==> config.mk <==
export PLATFORM = asap7
export DESIGN_NAME = sr_drive_sequencer
export DESIGN_NICKNAME = d
export VERILOG_FILES = /design/src/rtl/sr_drive_sequencer.sv
export SDC_FILE = /design/constraint.sdc
export NUM_CORES = 1
export LEC_CHECK = 0
export BUFFER_PORTS_ARGS = -buffer_cell BUFx3_ASAP7_75t_R
export CORE_MARGIN = 1.5
export CORE_UTILIZATION = 29
export CORNER = TC
export DETAILED_ROUTE_END_ITERATION = 8
export GPL_TIMING_DRIVEN = 0
export HOLD_SLACK_MARGIN = 6.0
export PLACE_DENSITY = 0.53
export SLEW_MARGIN = 15
export SYNTH_ARGS = -nofsm -noshare
export SYNTH_HDL_FRONTEND = slang
export SYNTH_SLANG_ARGS = --single-unit
==> constraint.sdc <==
# times in ps, capacitances in fF
create_clock -name clk -period 350 [get_ports clk]
set_clock_uncertainty 10 [all_clocks]
set_input_delay 35 -clock clk [delete_from_list [all_inputs] [get_ports clk]]
set_output_delay 35 -clock clk [all_outputs]
set_load 2 [all_outputs]
==> src/rtl/sr_drive_sequencer.sv <==
// sr_drive_sequencer
//   Drives an external posedge set/reset flip-flop from level requests.
//   Each accepted request produces a single s or r pulse PULSE_W cycles
//   wide, followed by a GAP_W-cycle recovery gap. At the end of the gap the
//   flip-flop's q feedback is checked against the requested level. A shadow
//   copy of the committed level suppresses redundant pulses.
//
// Ports
//   clk           clock, all state changes on the rising edge
//   rst           synchronous active-high reset
//   req_valid     level request presented
//   req_level     requested level (1 = set, 0 = reset)
//   req_ready     request can be accepted this cycle
//   s, r          registered set/reset drives, never both high
//   q_fb          q returned from the driven flip-flop
//   shadow_q      last level committed by this block
//   shadow_known  shadow_q is valid
//   busy          a command is in progress
//   done          one-cycle completion strobe
//   mismatch      sticky q_fb disagreement flag, cleared only by rst

module sr_drive_sequencer #(
    parameter int unsigned PULSE_W = 1,
    parameter int unsigned GAP_W   = 1
) (
    input  logic clk,
    input  logic rst,
    input  logic req_valid,
    input  logic req_level,
    output logic req_ready,
    output logic s,
    output logic r,
    input  logic q_fb,
    output logic shadow_q,
    output logic shadow_known,
    output logic busy,
    output logic done,
    output logic mismatch
);

    localparam int unsigned CNT_W = 8;

    typedef enum logic [1:0] {
        ST_IDLE  = 2'd0,
        ST_PULSE = 2'd1,
        ST_GAP   = 2'd2
    } state_e;

    state_e             state_q, state_d;
    logic [CNT_W-1:0]   cnt_q, cnt_d;
    logic               target_q, target_d;
    logic               s_q, s_d;
    logic               r_q, r_d;
    logic               shadow_q_q, shadow_q_d;
    logic               shadow_known_q, shadow_known_d;
    logic               done_q, done_d;
    logic               mismatch_q, mismatch_d;

    // State register; reset overrides any request presented at the same edge
    always_ff @(posedge clk) begin
        if (rst) begin
            state_q        <= ST_IDLE;
            cnt_q          <= '0;
            target_q       <= 1'b0;
            s_q            <= 1'b0;
            r_q            <= 1'b0;
            shadow_q_q     <= 1'b0;
            shadow_known_q <= 1'b0;
            done_q         <= 1'b0;
            mismatch_q     <= 1'b0;
        end else begin
            state_q        <= state_d;
            cnt_q          <= cnt_d;
            target_q       <= target_d;
            s_q            <= s_d;
            r_q            <= r_d;
            shadow_q_q     <= shadow_q_d;
            shadow_known_q <= shadow_known_d;
            done_q         <= done_d;
            mismatch_q     <= mismatch_d;
        end
    end

    // Next-state and registered-output logic
    always_comb begin
        state_d        = state_q;
        cnt_d          = cnt_q;
        target_d       = target_q;
        s_d            = 1'b0;
        r_d            = 1'b0;
        shadow_q_d     = shadow_q_q;
        shadow_known_d = shadow_known_q;
        done_d         = 1'b0;
        mismatch_d     = mismatch_q;

        unique case (state_q)
            ST_IDLE: begin
                if (req_valid) begin
                    if (shadow_known_q && (req_level == shadow_q_q)) begin
                        // Flip-flop already holds this level: complete without a pulse
                        done_d = 1'b1;
                    end else begin
                        state_d  = ST_PULSE;
                        target_d = req_level;
                        cnt_d    = CNT_W'(PULSE_W - 1);
                        s_d      = req_level;
                        r_d      = ~req_level;
                    end
                end
            end

            ST_PULSE: begin
                if (cnt_q == '0) begin
                    // Last drive cycle: release both lines and start the gap
                    state_d = ST_GAP;
                    cnt_d   = CNT_W'(GAP_W - 1);
                end else begin
                    cnt_d = cnt_q - CNT_W'(1);
                    s_d   = target_q;
                    r_d   = ~target_q;
                end
            end

            ST_GAP: begin
                if (cnt_q == '0) begin
                    // End of recovery gap: verify feedback and commit the shadow
                    state_d        = ST_IDLE;
                    mismatch_d     = mismatch_q | (q_fb != target_q);
                    shadow_q_d     = target_q;
                    shadow_known_d = 1'b1;
                    done_d         = 1'b1;
                end else begin
                    cnt_d = cnt_q - CNT_W'(1);
                end
            end

            default: begin
                state_d = ST_IDLE;
            end
        endcase
    end

    assign req_ready    = (state_q == ST_IDLE) && !rst;
    assign busy         = (state_q != ST_IDLE);
    assign s            = s_q;
    assign r            = r_q;
    assign shadow_q     = shadow_q_q;
    assign shadow_known = shadow_known_q;
    assign done         = done_q;
    assign mismatch     = mismatch_q;

endmodule

# Word level (Yosys, flattened, before mapping)
# Index checks and enable logic that the tools add are counted.
# Widths: inputs -> output; s select.
[op_classes]
addsub = 1
eq_ne = 9
mux = 22
n_bitwise = 4
reduce_logical = 11
[ops]
columns = ["cell", "count"]
rows = [
  ["$mux 8", 4],
  ["$pmux 8 s3", 1],
  ["$ne 2x2->1 const B", 5],
  ["$mux 1", 9],
  ["$logic_not 8->1", 1],
  ["$mux 2", 4],
  ["$reduce_and 4->1", 2],
  ["$sub 8x1->8 const B", 1],
  ["$pmux 1 s2", 3],
  ["$pmux 2 s3", 1],
  ["$not 1->1", 3],
  ["$reduce_and 3->1", 1],
  ["$reduce_bool 3->1", 1],
  ["$eq 2x1->1 const B", 1],
  ["$eq 2x2->1 const B", 1],
  ["$logic_and 1x1->1", 2],
  ["$logic_not 2->1", 1],
  ["$reduce_and 2->1", 1],
  ["$reduce_bool 2->1", 1],
  ["$eq 1x1->1", 1],
  ["$logic_not 1->1", 1],
  ["$ne 1x1->1", 1],
  ["$or 1x1->1", 1],
]
[word_totals]
register_bits = 17
input_bits = 5
out_inout_bits = 8
wordCells = 56

# Longest topological paths before layout
# Gate-level depths: netlist of run 1.
[logic_depth]
ltp_word = 5
mapped_depth = 7
depth_no_buf = 5

# Worst setup path after synthesis of run 1
# No wires, ideal clock.
[synth_path]
path_kind = "register to register"
from = "register cnt_q[1]"
to = "register cnt_q[0]"
setup_time_ps = 20.1
arrival_time_ps = 232.1
required_ps = 319.9
path_slack_ps = 87.8
stages_incl_launch_ff = 7
path_buffers = 1
synth_period_minus_slack_ps = 262.2
cell_sequence = "DFFHQNx1 -> AND5x2 -> AO21x1 -> AO22x1 -> BUFx6f -> AND3x1 -> AO21x1"
[synth_between]
elab_chain_cells = 3
word_cells_on_any_way = 5
classes_between = "1 x eq/ne; 2 x mux; 2 x reduce/logical"
[synth_lines]
columns = ["element", "line_no", "rtl"]
rows = [
  ["start, declared", "50", "logic [CNT_W-1:0] cnt_q, cnt_d;"],
  ["start signal, assigned", "73", "cnt_q <= cnt_d;"],
  ["$logic_not 8->1 *", "113, 125", ""],
  ["$mux 8 / $ne 2x2->1 (equally long branches)", "n/a", ""],
  ["$pmux 8 s3 / $reduce_and 4->1 (equally long branches)", "n/a", ""],
]
# Mark *: on every way between the ends. The rest lies on a longest branch, timed or not.
# A chain may end at the register's enable or synchronous reset.

# Worst setup path after layout of run 1
[layout_path]
from = "register cnt_q[1]"
to = "register cnt_q[5]"
[layout_between]
elab_chain_cells = 3
word_cells_on_any_way = 7
classes_between = "1 x add/sub; 1 x eq/ne; 3 x mux; 2 x reduce/logical"
[layout_lines]
columns = ["element", "line_no", "rtl"]
rows = [
  ["$sub 8x1->8 / $logic_not 8->1 (equally long branches)", "n/a", ""],
  ["$mux 8 (tied with other cells)", "125", "if (cnt_q == '0) begin"],
  ["$pmux 8 s3 / $reduce_and 4->1 (equally long branches)", "n/a", ""],
]
# Parallel ways exist; a longest one is shown, timed or not. The select of a mux whose other input is x is not followed.

==> results list, run 1 <==
* Y dimension of the die: around 9.8 um
- The later pin in the worst-skew pair is clocked with a latency of between 40 and 50 ps.
- The tool flagged a number of max-cap violations equal to 0.
* Total track usage: 0.0322
- Arrival time at the worst endpoint: 320 ps
- The worst setup path is captured at a register.
- The critical path is of the reg -> reg type.
- After synthesis the cells add up to 13.3 sq um.
- NumNets Final: 131
* Maximum net fanout on the critical path: 7
* Final hold viol count: 0
* Area of the core region: 43.4 sq um
* Total wire length: 238 um
- In this run the number of H-tree levels came out at 1.
* Master cell of the clock root buffer: BUFx2_ASAP7_75t_R
- Final-layout setup total negative slack: 0 ps
- The completed layout was analyzed and its total power is 0.392 mW.
- The first global-routing pass estimated 402 um of wire.
* Cell Pwr Density: 24,400 mW/mm^2
- Share of the clock period used by the worst path after layout: 0.820
- For this run, design rule violations remaining after detail routing come to 0.
* Largest area contributor in the netlist: DFFHQNx1_ASAP7_75t_R
* Number of standard cells after synthesis: 108
- Wire length per cell after detailed routing: about 1.4 um
- The clock passes through at most 2 buffers.
- By area the synthesized netlist is led by DFFHQNx1_ASAP7_75t_R, INVx1_ASAP7_75t_R, AO21x1_ASAP7_75t_R.
- Number of core rows: 24
* Die W: 9.76 um
- Detailed-routing iteration count for the pre-antenna-repair pass: 3
- The via count of the first global-routing pass is 835.
- The initial utilization of the core area, before any placement, comes to 0.305.
* Slew Limit Fails: 0
- Leak Pwr: 13.8 nW
- Share of cells above drive strength 1: 0.352
* Min-Delay Path Class: in -> reg
- In the final routing, the length of wire on M2 measures 113 um.
- Counting flops with an async set or reset pin after synthesis yields a share of 0.
- Relative area change from synthesis to final layout: 21.1%
- The die covers 95.3 sq um.
- In the detailed route, the total length drawn on M4 is 12 um.
- IO Port Bufs: 11
- The worst-case IR drop observed on VDD is 0.00350 V.
* Number of vias in the routed layout: around 930
* Required arrival time at the worst endpoint: 383 ps
- The number of nets handed over by synthesis was 113.
- Post-synth top area share: 0.374
- Remaining global-route overflow: 0
- Highest routed metal layer: M5
- Synthesis instantiated 24 different standard cells from the library.
- After detailed routing, the M3 layer carries 108 um of wire.
- The congestion estimate from routability-driven global placement came to ~0.5.
* Mean instance size in the synthesized netlist: 0.123 sq um
* Slew at the pin closest to its max-slew limit: between 60 and 70 ps
- Worst hold path cell count: 3
* Via count normalized by instance count: 5.36
- Maximum number of pins on one net before global-route repair: 11
* Yosys Warn Count: 1
- The flow ran to the end, and the final reports show no timing, DRC or antenna violations.
- Sinks on the clock net: 17
* Launching element type of the critical path: register
- After clock tree synthesis, the repair step resized 0 gates.
* Primary FF master, synth: DFFHQNx1_ASAP7_75t_R
- TritonCTS built the clock tree.
- Violation count after the first detailed-routing iteration: 7
* # setup viols final: 0
- Antenna viol nets, final: 0
- Post-synthesis register bit count: 17
- Clock Pin Slew Worst Setup and Hold Paths: 30 ps
- Tmin final: about 290 ps
* I/O Pins: 13
* Number of diodes added for antenna fixing: 0
- Clock tree synthesis inserted a total of 3 buffers.
- Derived from the worst setup path, the maximum achievable clock frequency is 3.49 GHz.
- Fraction of the yosys area taken by sequential cells: 0.374
- Half-perimeter wire length after placement: 185 um
* Unrepaired setup endpoints after global routing: false
* Rel. slew slack: 0.791
- The worst register-to-register path has a depth of 5.
-- cells in the mapped netlist (4+ instances only) --
library cell,count
AO32x1_ASAP7_75t_R,6
AND3x1_ASAP7_75t_R,7
DFFHQNx1_ASAP7_75t_R,17
AO21x1_ASAP7_75t_R,9
OA211x2_ASAP7_75t_R,4
NOR2x1_ASAP7_75t_R,7
AND2x2_ASAP7_75t_R,7
INVx1_ASAP7_75t_R,20
-- area by class of cell --
| type | instances | area [sq um] |
|---|---|---|
| timing repair buffer | 13 | 1.11 |
| inverter | 20 | 0.875 |
| fill | 215 | 27.3 |
| buffer | 4 | 0.365 |
| tap | 48 | 1.40 |
| multi-input combinational | 67 | 7.06 |
| sequential | 17 | 4.96 |
| clock buffer | 4 | 0.292 |
-- per-layer routing --
| layer | vias up | GRT usage |
|---|---|---|
| M7 | - | 0 |
| M6 | 0 | 0 |
| M5 | 0 | 0.00738 |
| M4 | 9 | 0.0155 |
| M3 | 29 | 0.0561 |
| M2 | 488 | 0.0782 |
| M1 | 401 | - |
-- report_power, final --
| part | total (mW) | switching [mW] | internal, mW | leakage [nW] |
|---|---|---|---|---|
| Clock | 0.0295 | 0.0179 | 0.0117 | 0.273 |
| Combinational | 0.240 | 0.119 | 0.121 | 9.78 |
| Sequential | 0.122 | 0.0241 | 0.0983 | 3.77 |
| Total | 0.392 | 0.161 | 0.231 | 13.8 |
-- cells in the final DEF, fill, tap and decap left out, types with 4 or more instances in the layout --
master	netlist	layout
INVx1_ASAP7_75t_R	20	20
DFFHQNx1_ASAP7_75t_R	17	17
BUFx3_ASAP7_75t_R	0	11
BUFx2_ASAP7_75t_R	3	9
AO21x1_ASAP7_75t_R	9	9
AND2x2_ASAP7_75t_R	7	7
AND3x1_ASAP7_75t_R	7	7
NOR2x1_ASAP7_75t_R	7	7
AO32x1_ASAP7_75t_R	6	6
OA211x2_ASAP7_75t_R	4	4
-- per-stage QoR --
| stage | instances | utilization | area [sq um] | setup slack [ps] | hold slack [ps] |
|---|---|---|---|---|---|
| 2_1_floorplan | 108 | - | 13.3 | 87.8 | 36.5 |
| 3_3_place_gp | 167 | 0.360 | 15.6 | 71.7 | 54.6 |
| 3_5_place_dp | 167 | 0.360 | 15.6 | 72.1 | 54.6 |
| 4_1_cts | 173 | 0.370 | 16.1 | 66.2 | 16.2 |
| 5_1_grt | 173 | 0.370 | 16.1 | 54.6 | 15.1 |
| 6_report | 173 | 0.370 | 16.1 | 63.1 | 17.4 |
-- cell families after synthesis --
| group | count (synthesis) | share of synthesized area |
|---|---|---|
| XOR/XNOR | 3 | 0.0363 |
| buffers and inverters | 24 | 0.0935 |
| AND/OR/NAND/NOR | 33 | 0.238 |
| flip-flops | 17 | 0.374 |
| AO/OA/AOI/OAI | 31 | 0.259 |
-- worst max-delay path: stages (launching register included) --
cell,delay (ps)
DFFHQNx1_ASAP7_75t_R,82
AND5x2_ASAP7_75t_R,56
AOI211x1_ASAP7_75t_R,39
OR2x2_ASAP7_75t_R,39
AO32x1_ASAP7_75t_R,32
AO21x2_ASAP7_75t_R,25
-- registers in the layout, summed over array words and instances (netlist names) --
name,count
target_q,1
shadow_q,1
shadow_known,1
cnt_q,8
r,1
done,1
mismatch,1
state_q,2
s,1
-- worst paths after layout --
path / from / end / slack [ps]
setup reg to reg: cnt_q[1] / cnt_q[5] / 63
hold reg to reg: mismatch / mismatch / 55
setup / recovery: cnt_q[1] / cnt_q[5] / 63
hold / removal: rst / state_q[1] / 17
-- what timing repair did --
| item | 4_1_cts | 5_1_grt |
|---|---|---|
| hold buffers | 2 | 0 |
| setup buffers | 0 | 0 |
| endpoints found under the setup margin | 0 | 0 |
| endpoints found under the hold margin | 3 | 0 |
Power figures use the tool's default switching activity.
==> inputs of run 2 (changes only) <==
==> constraint.sdc (replaced) <==
# times in ps, capacitances in fF
create_clock -name clk -period 270 [get_ports clk]
set_clock_uncertainty 10 [all_clocks]
set_input_delay 27 -clock clk [delete_from_list [all_inputs] [get_ports clk]]
set_output_delay 27 -clock clk [all_outputs]
set_load 2 [all_outputs]
==> run 2 against run 1 <==
Compared with the run above: via count grew 3.6%; worst setup slack lost 54 ps; clock-buffer cell count is the same; sequential cell count is the same; first-iteration DRC count shrank 57%; final cell count grew 2.3%; sequential share of layout area shrank 0.60 points; worst hold slack lost 8.3 ps; combinational power grew 37%.
==> results list, run 2 (synthesis results as in run 1) <==
- In this run the power density over the cells is ~32,000 mW/mm^2.
* Cell type of the slowest stage on the worst timing path: DFFHQNx2_ASAP7_75t_R
* Slowest cell delay on critical path: around 70 ps
- In this design, the largest share of critical-path delay is due to compound AO/OA/AOI/OAI gates.
- Launching element type of the critical path: register
- The first global-routing pass estimated 411 um of wire.
- In the final timing run, aggregate negative setup slack is 0 ps.
- Sort of element at the end of the critical path: register
* Minimum setup slack after placement: -7.90 ps
- Leak Pwr: roughly 15 nW
- Global placement routability congestion: 0.488
- Share of the clock period used by the worst path after layout: 0.965
- Relative area change from synthesis to final layout: 23.9%
- The tool flagged a number of max-cap violations equal to 0.
* TritonCTS clock tree: done
- Counting buffers and inverters, the worst setup path is 6 cells deep.
* Share of cells above drive strength 1: 0.380
- The worst hold path was traced through 3 stages.
- For this run, design rule violations remaining after detail routing come to 0.
- After global routing the overflow that remains totals 0.
- # H-tree levels: 1
- In this run the tightest slew margin relative to its limit is 0.824.
* Max Clock Freq: 3.84 GHz
* M3 usage: 0.0564
* Clock buffers created by TritonCTS: 3
- Worst setup path class: reg -> reg
- Master cell of the clock root buffer: BUFx2_ASAP7_75t_R
- Summed over all nets, the half-perimeter wirelength after detailed placement is approximately 190 um.
- The pre-antenna-repair detailed-routing pass consisted of 2 iterations.
* Tmin final: 261 ps
- Required arrival time at the worst endpoint: 303 ps
- Clock latency on the worst-skew pair, taken at its later pin, is 45 ps.
- Along the worst path, the maximum fanout reaches 10.
* Clock tree buffer depth: 2
- Area of the core region: between 40 and 50 sq um
- cnt_q holds more flip-flops than any other register.
- The detailed router finished its first iteration with 3 violations.
- Initial core utilization: 0.305
- Leading cell type in the layout, fill and taps excluded: INVx1_ASAP7_75t_R
- During placement, the flow inserted port buffers numbering 11.
- Status: finished clean
- Clock-pin slew was measured on the worst setup and hold paths at 30 ps.
* M2 usage in global routing: 0.0815
- Final Hold Slack: 9.03 ps
* M4 track utilization from global routing: 0.0155
* Total track usage: 0.0329
- Once routing completed, OpenROAD measured the worst setup slack at 9.44 ps.
* # setup viols final: 0
- In the final layout, the registers with the most flip-flops are cnt_q: 8 flops, state_q: 2 flops.
* Vias in the first global route: 843
* Min-Delay Path Class: in -> reg
- The routed design has approximately 240 um of wire.
- Number of vias in the routed layout: 960
* Number of buffers and inverters on the critical path: 1
- Dividing the detail-routed wire length by the instance count gives 1.38 um.
- Busiest layer in global routing: M2
* Number of diodes added for antenna fixing: 0
- Via count normalized by instance count: 5.42
- The max-slew violation count came to 0.
- In this run the remaining antenna-violating nets after routing total 0.
* Unrepaired setup endpoints after global routing: false
* Flip-flop count of the largest register, all copies and words added: 8
* Most frequent cells in the layout: INVx1_ASAP7_75t_R, DFFHQNx1_ASAP7_75t_R, BUFx3_ASAP7_75t_R
* NumNets Final: roughly 140
- Clock tree synthesis found a total of 17 sinks.
- Final hold viol count: 0
- Number of core rows: 24
- Maximum number of pins on one net before global-route repair: 11
* Die W: 9.76 um
- Traced cell by cell, the critical path runs through AND5x2 > AO21x1 > AO22x1 > BUFx6f > AO32x1 > AO21x2.
- For the pin with the worst max-slew slack, the measured transition is 56.4 ps.
* Arrival time at the worst endpoint: a little under 300 ps
* I/O Pins: 13
- The die is 9.76 um tall.
- Reg2reg path depth: 6
- The die covers roughly 95 sq um.
* Worst supply voltage drop on vdd: approximately 0.0047 V
-- run 2: cell types whose count changed in the layout (fill, tap and decap cells not counted) --
cell	before	now
BUFx3_ASAP7_75t_R	11	15
DFFHQNx2_ASAP7_75t_R	0	1
DFFHQNx1_ASAP7_75t_R	17	16
-- run 2: layer usage --
layer	vias to the layer above	wire (um)
M1	409	-
M2	505	113
M3	37	109
M4	9	16
M5	0	5
M6	0	0
M7	-	0
-- run 2: area by class of cell --
type                            instances  area [sq um]
Tap cell                               48          1.40
Buffer                                  4         0.365
Multi-Input combinational cell         67          7.06
Inverter                               20         0.875
Clock buffer                            4         0.292
Timing Repair Buffer                   17          1.46
Sequential cell                        17          4.97
Fill cell                             213          27.0
-- run 2: report_power, final --
part	internal [mW]	switching (mW)
registers	0.128	0.0267
logic	0.166	0.161
clock network	0.0151	0.0233
-- run 2: through the flow --
stage | cells | total power [mW] | cell area (sq um) | util
2_1_floorplan | 108 | 0.426 | 13.3 | -
3_3_place_gp | 167 | 0.473 | 15.6 | 0.360
3_5_place_dp | 167 | 0.474 | 15.6 | 0.360
4_1_cts | 175 | 0.516 | 16.2 | 0.374
5_1_grt | 177 | 0.542 | 16.4 | 0.378
6_report | 177 | 0.520 | 16.4 | 0.378
-- run 2: what timing repair did --
action | CTS | global route
hold buffers | 2 | 0
setup buffers | 2 | 2
endpoints found under the setup margin | 7 | 3
pin swaps | 0 | 0
gates resized for setup | 1 | 0
hold endpoints to repair | 3 | 0
-- run 2: path summary, 6_finish.rpt --
path	from	endpoint	slack, ps
setup reg to reg	cnt_q[1]	cnt_q[5]	9
hold / removal	rst	state_q[1]	9
setup / recovery	cnt_q[1]	cnt_q[5]	9
hold reg to reg	mismatch	mismatch	55
-- run 2: worst reg2reg max path, stage delays in order (launching register included) --
cell and delay [ps]:
DFFHQNx2_ASAP7_75t_R 68, AND5x2_ASAP7_75t_R 37, AO21x1_ASAP7_75t_R 27, AO22x1_ASAP7_75t_R 32, BUFx6f_ASAP7_75t_R 24, AO32x1_ASAP7_75t_R 34
AO21x2_ASAP7_75t_R 25
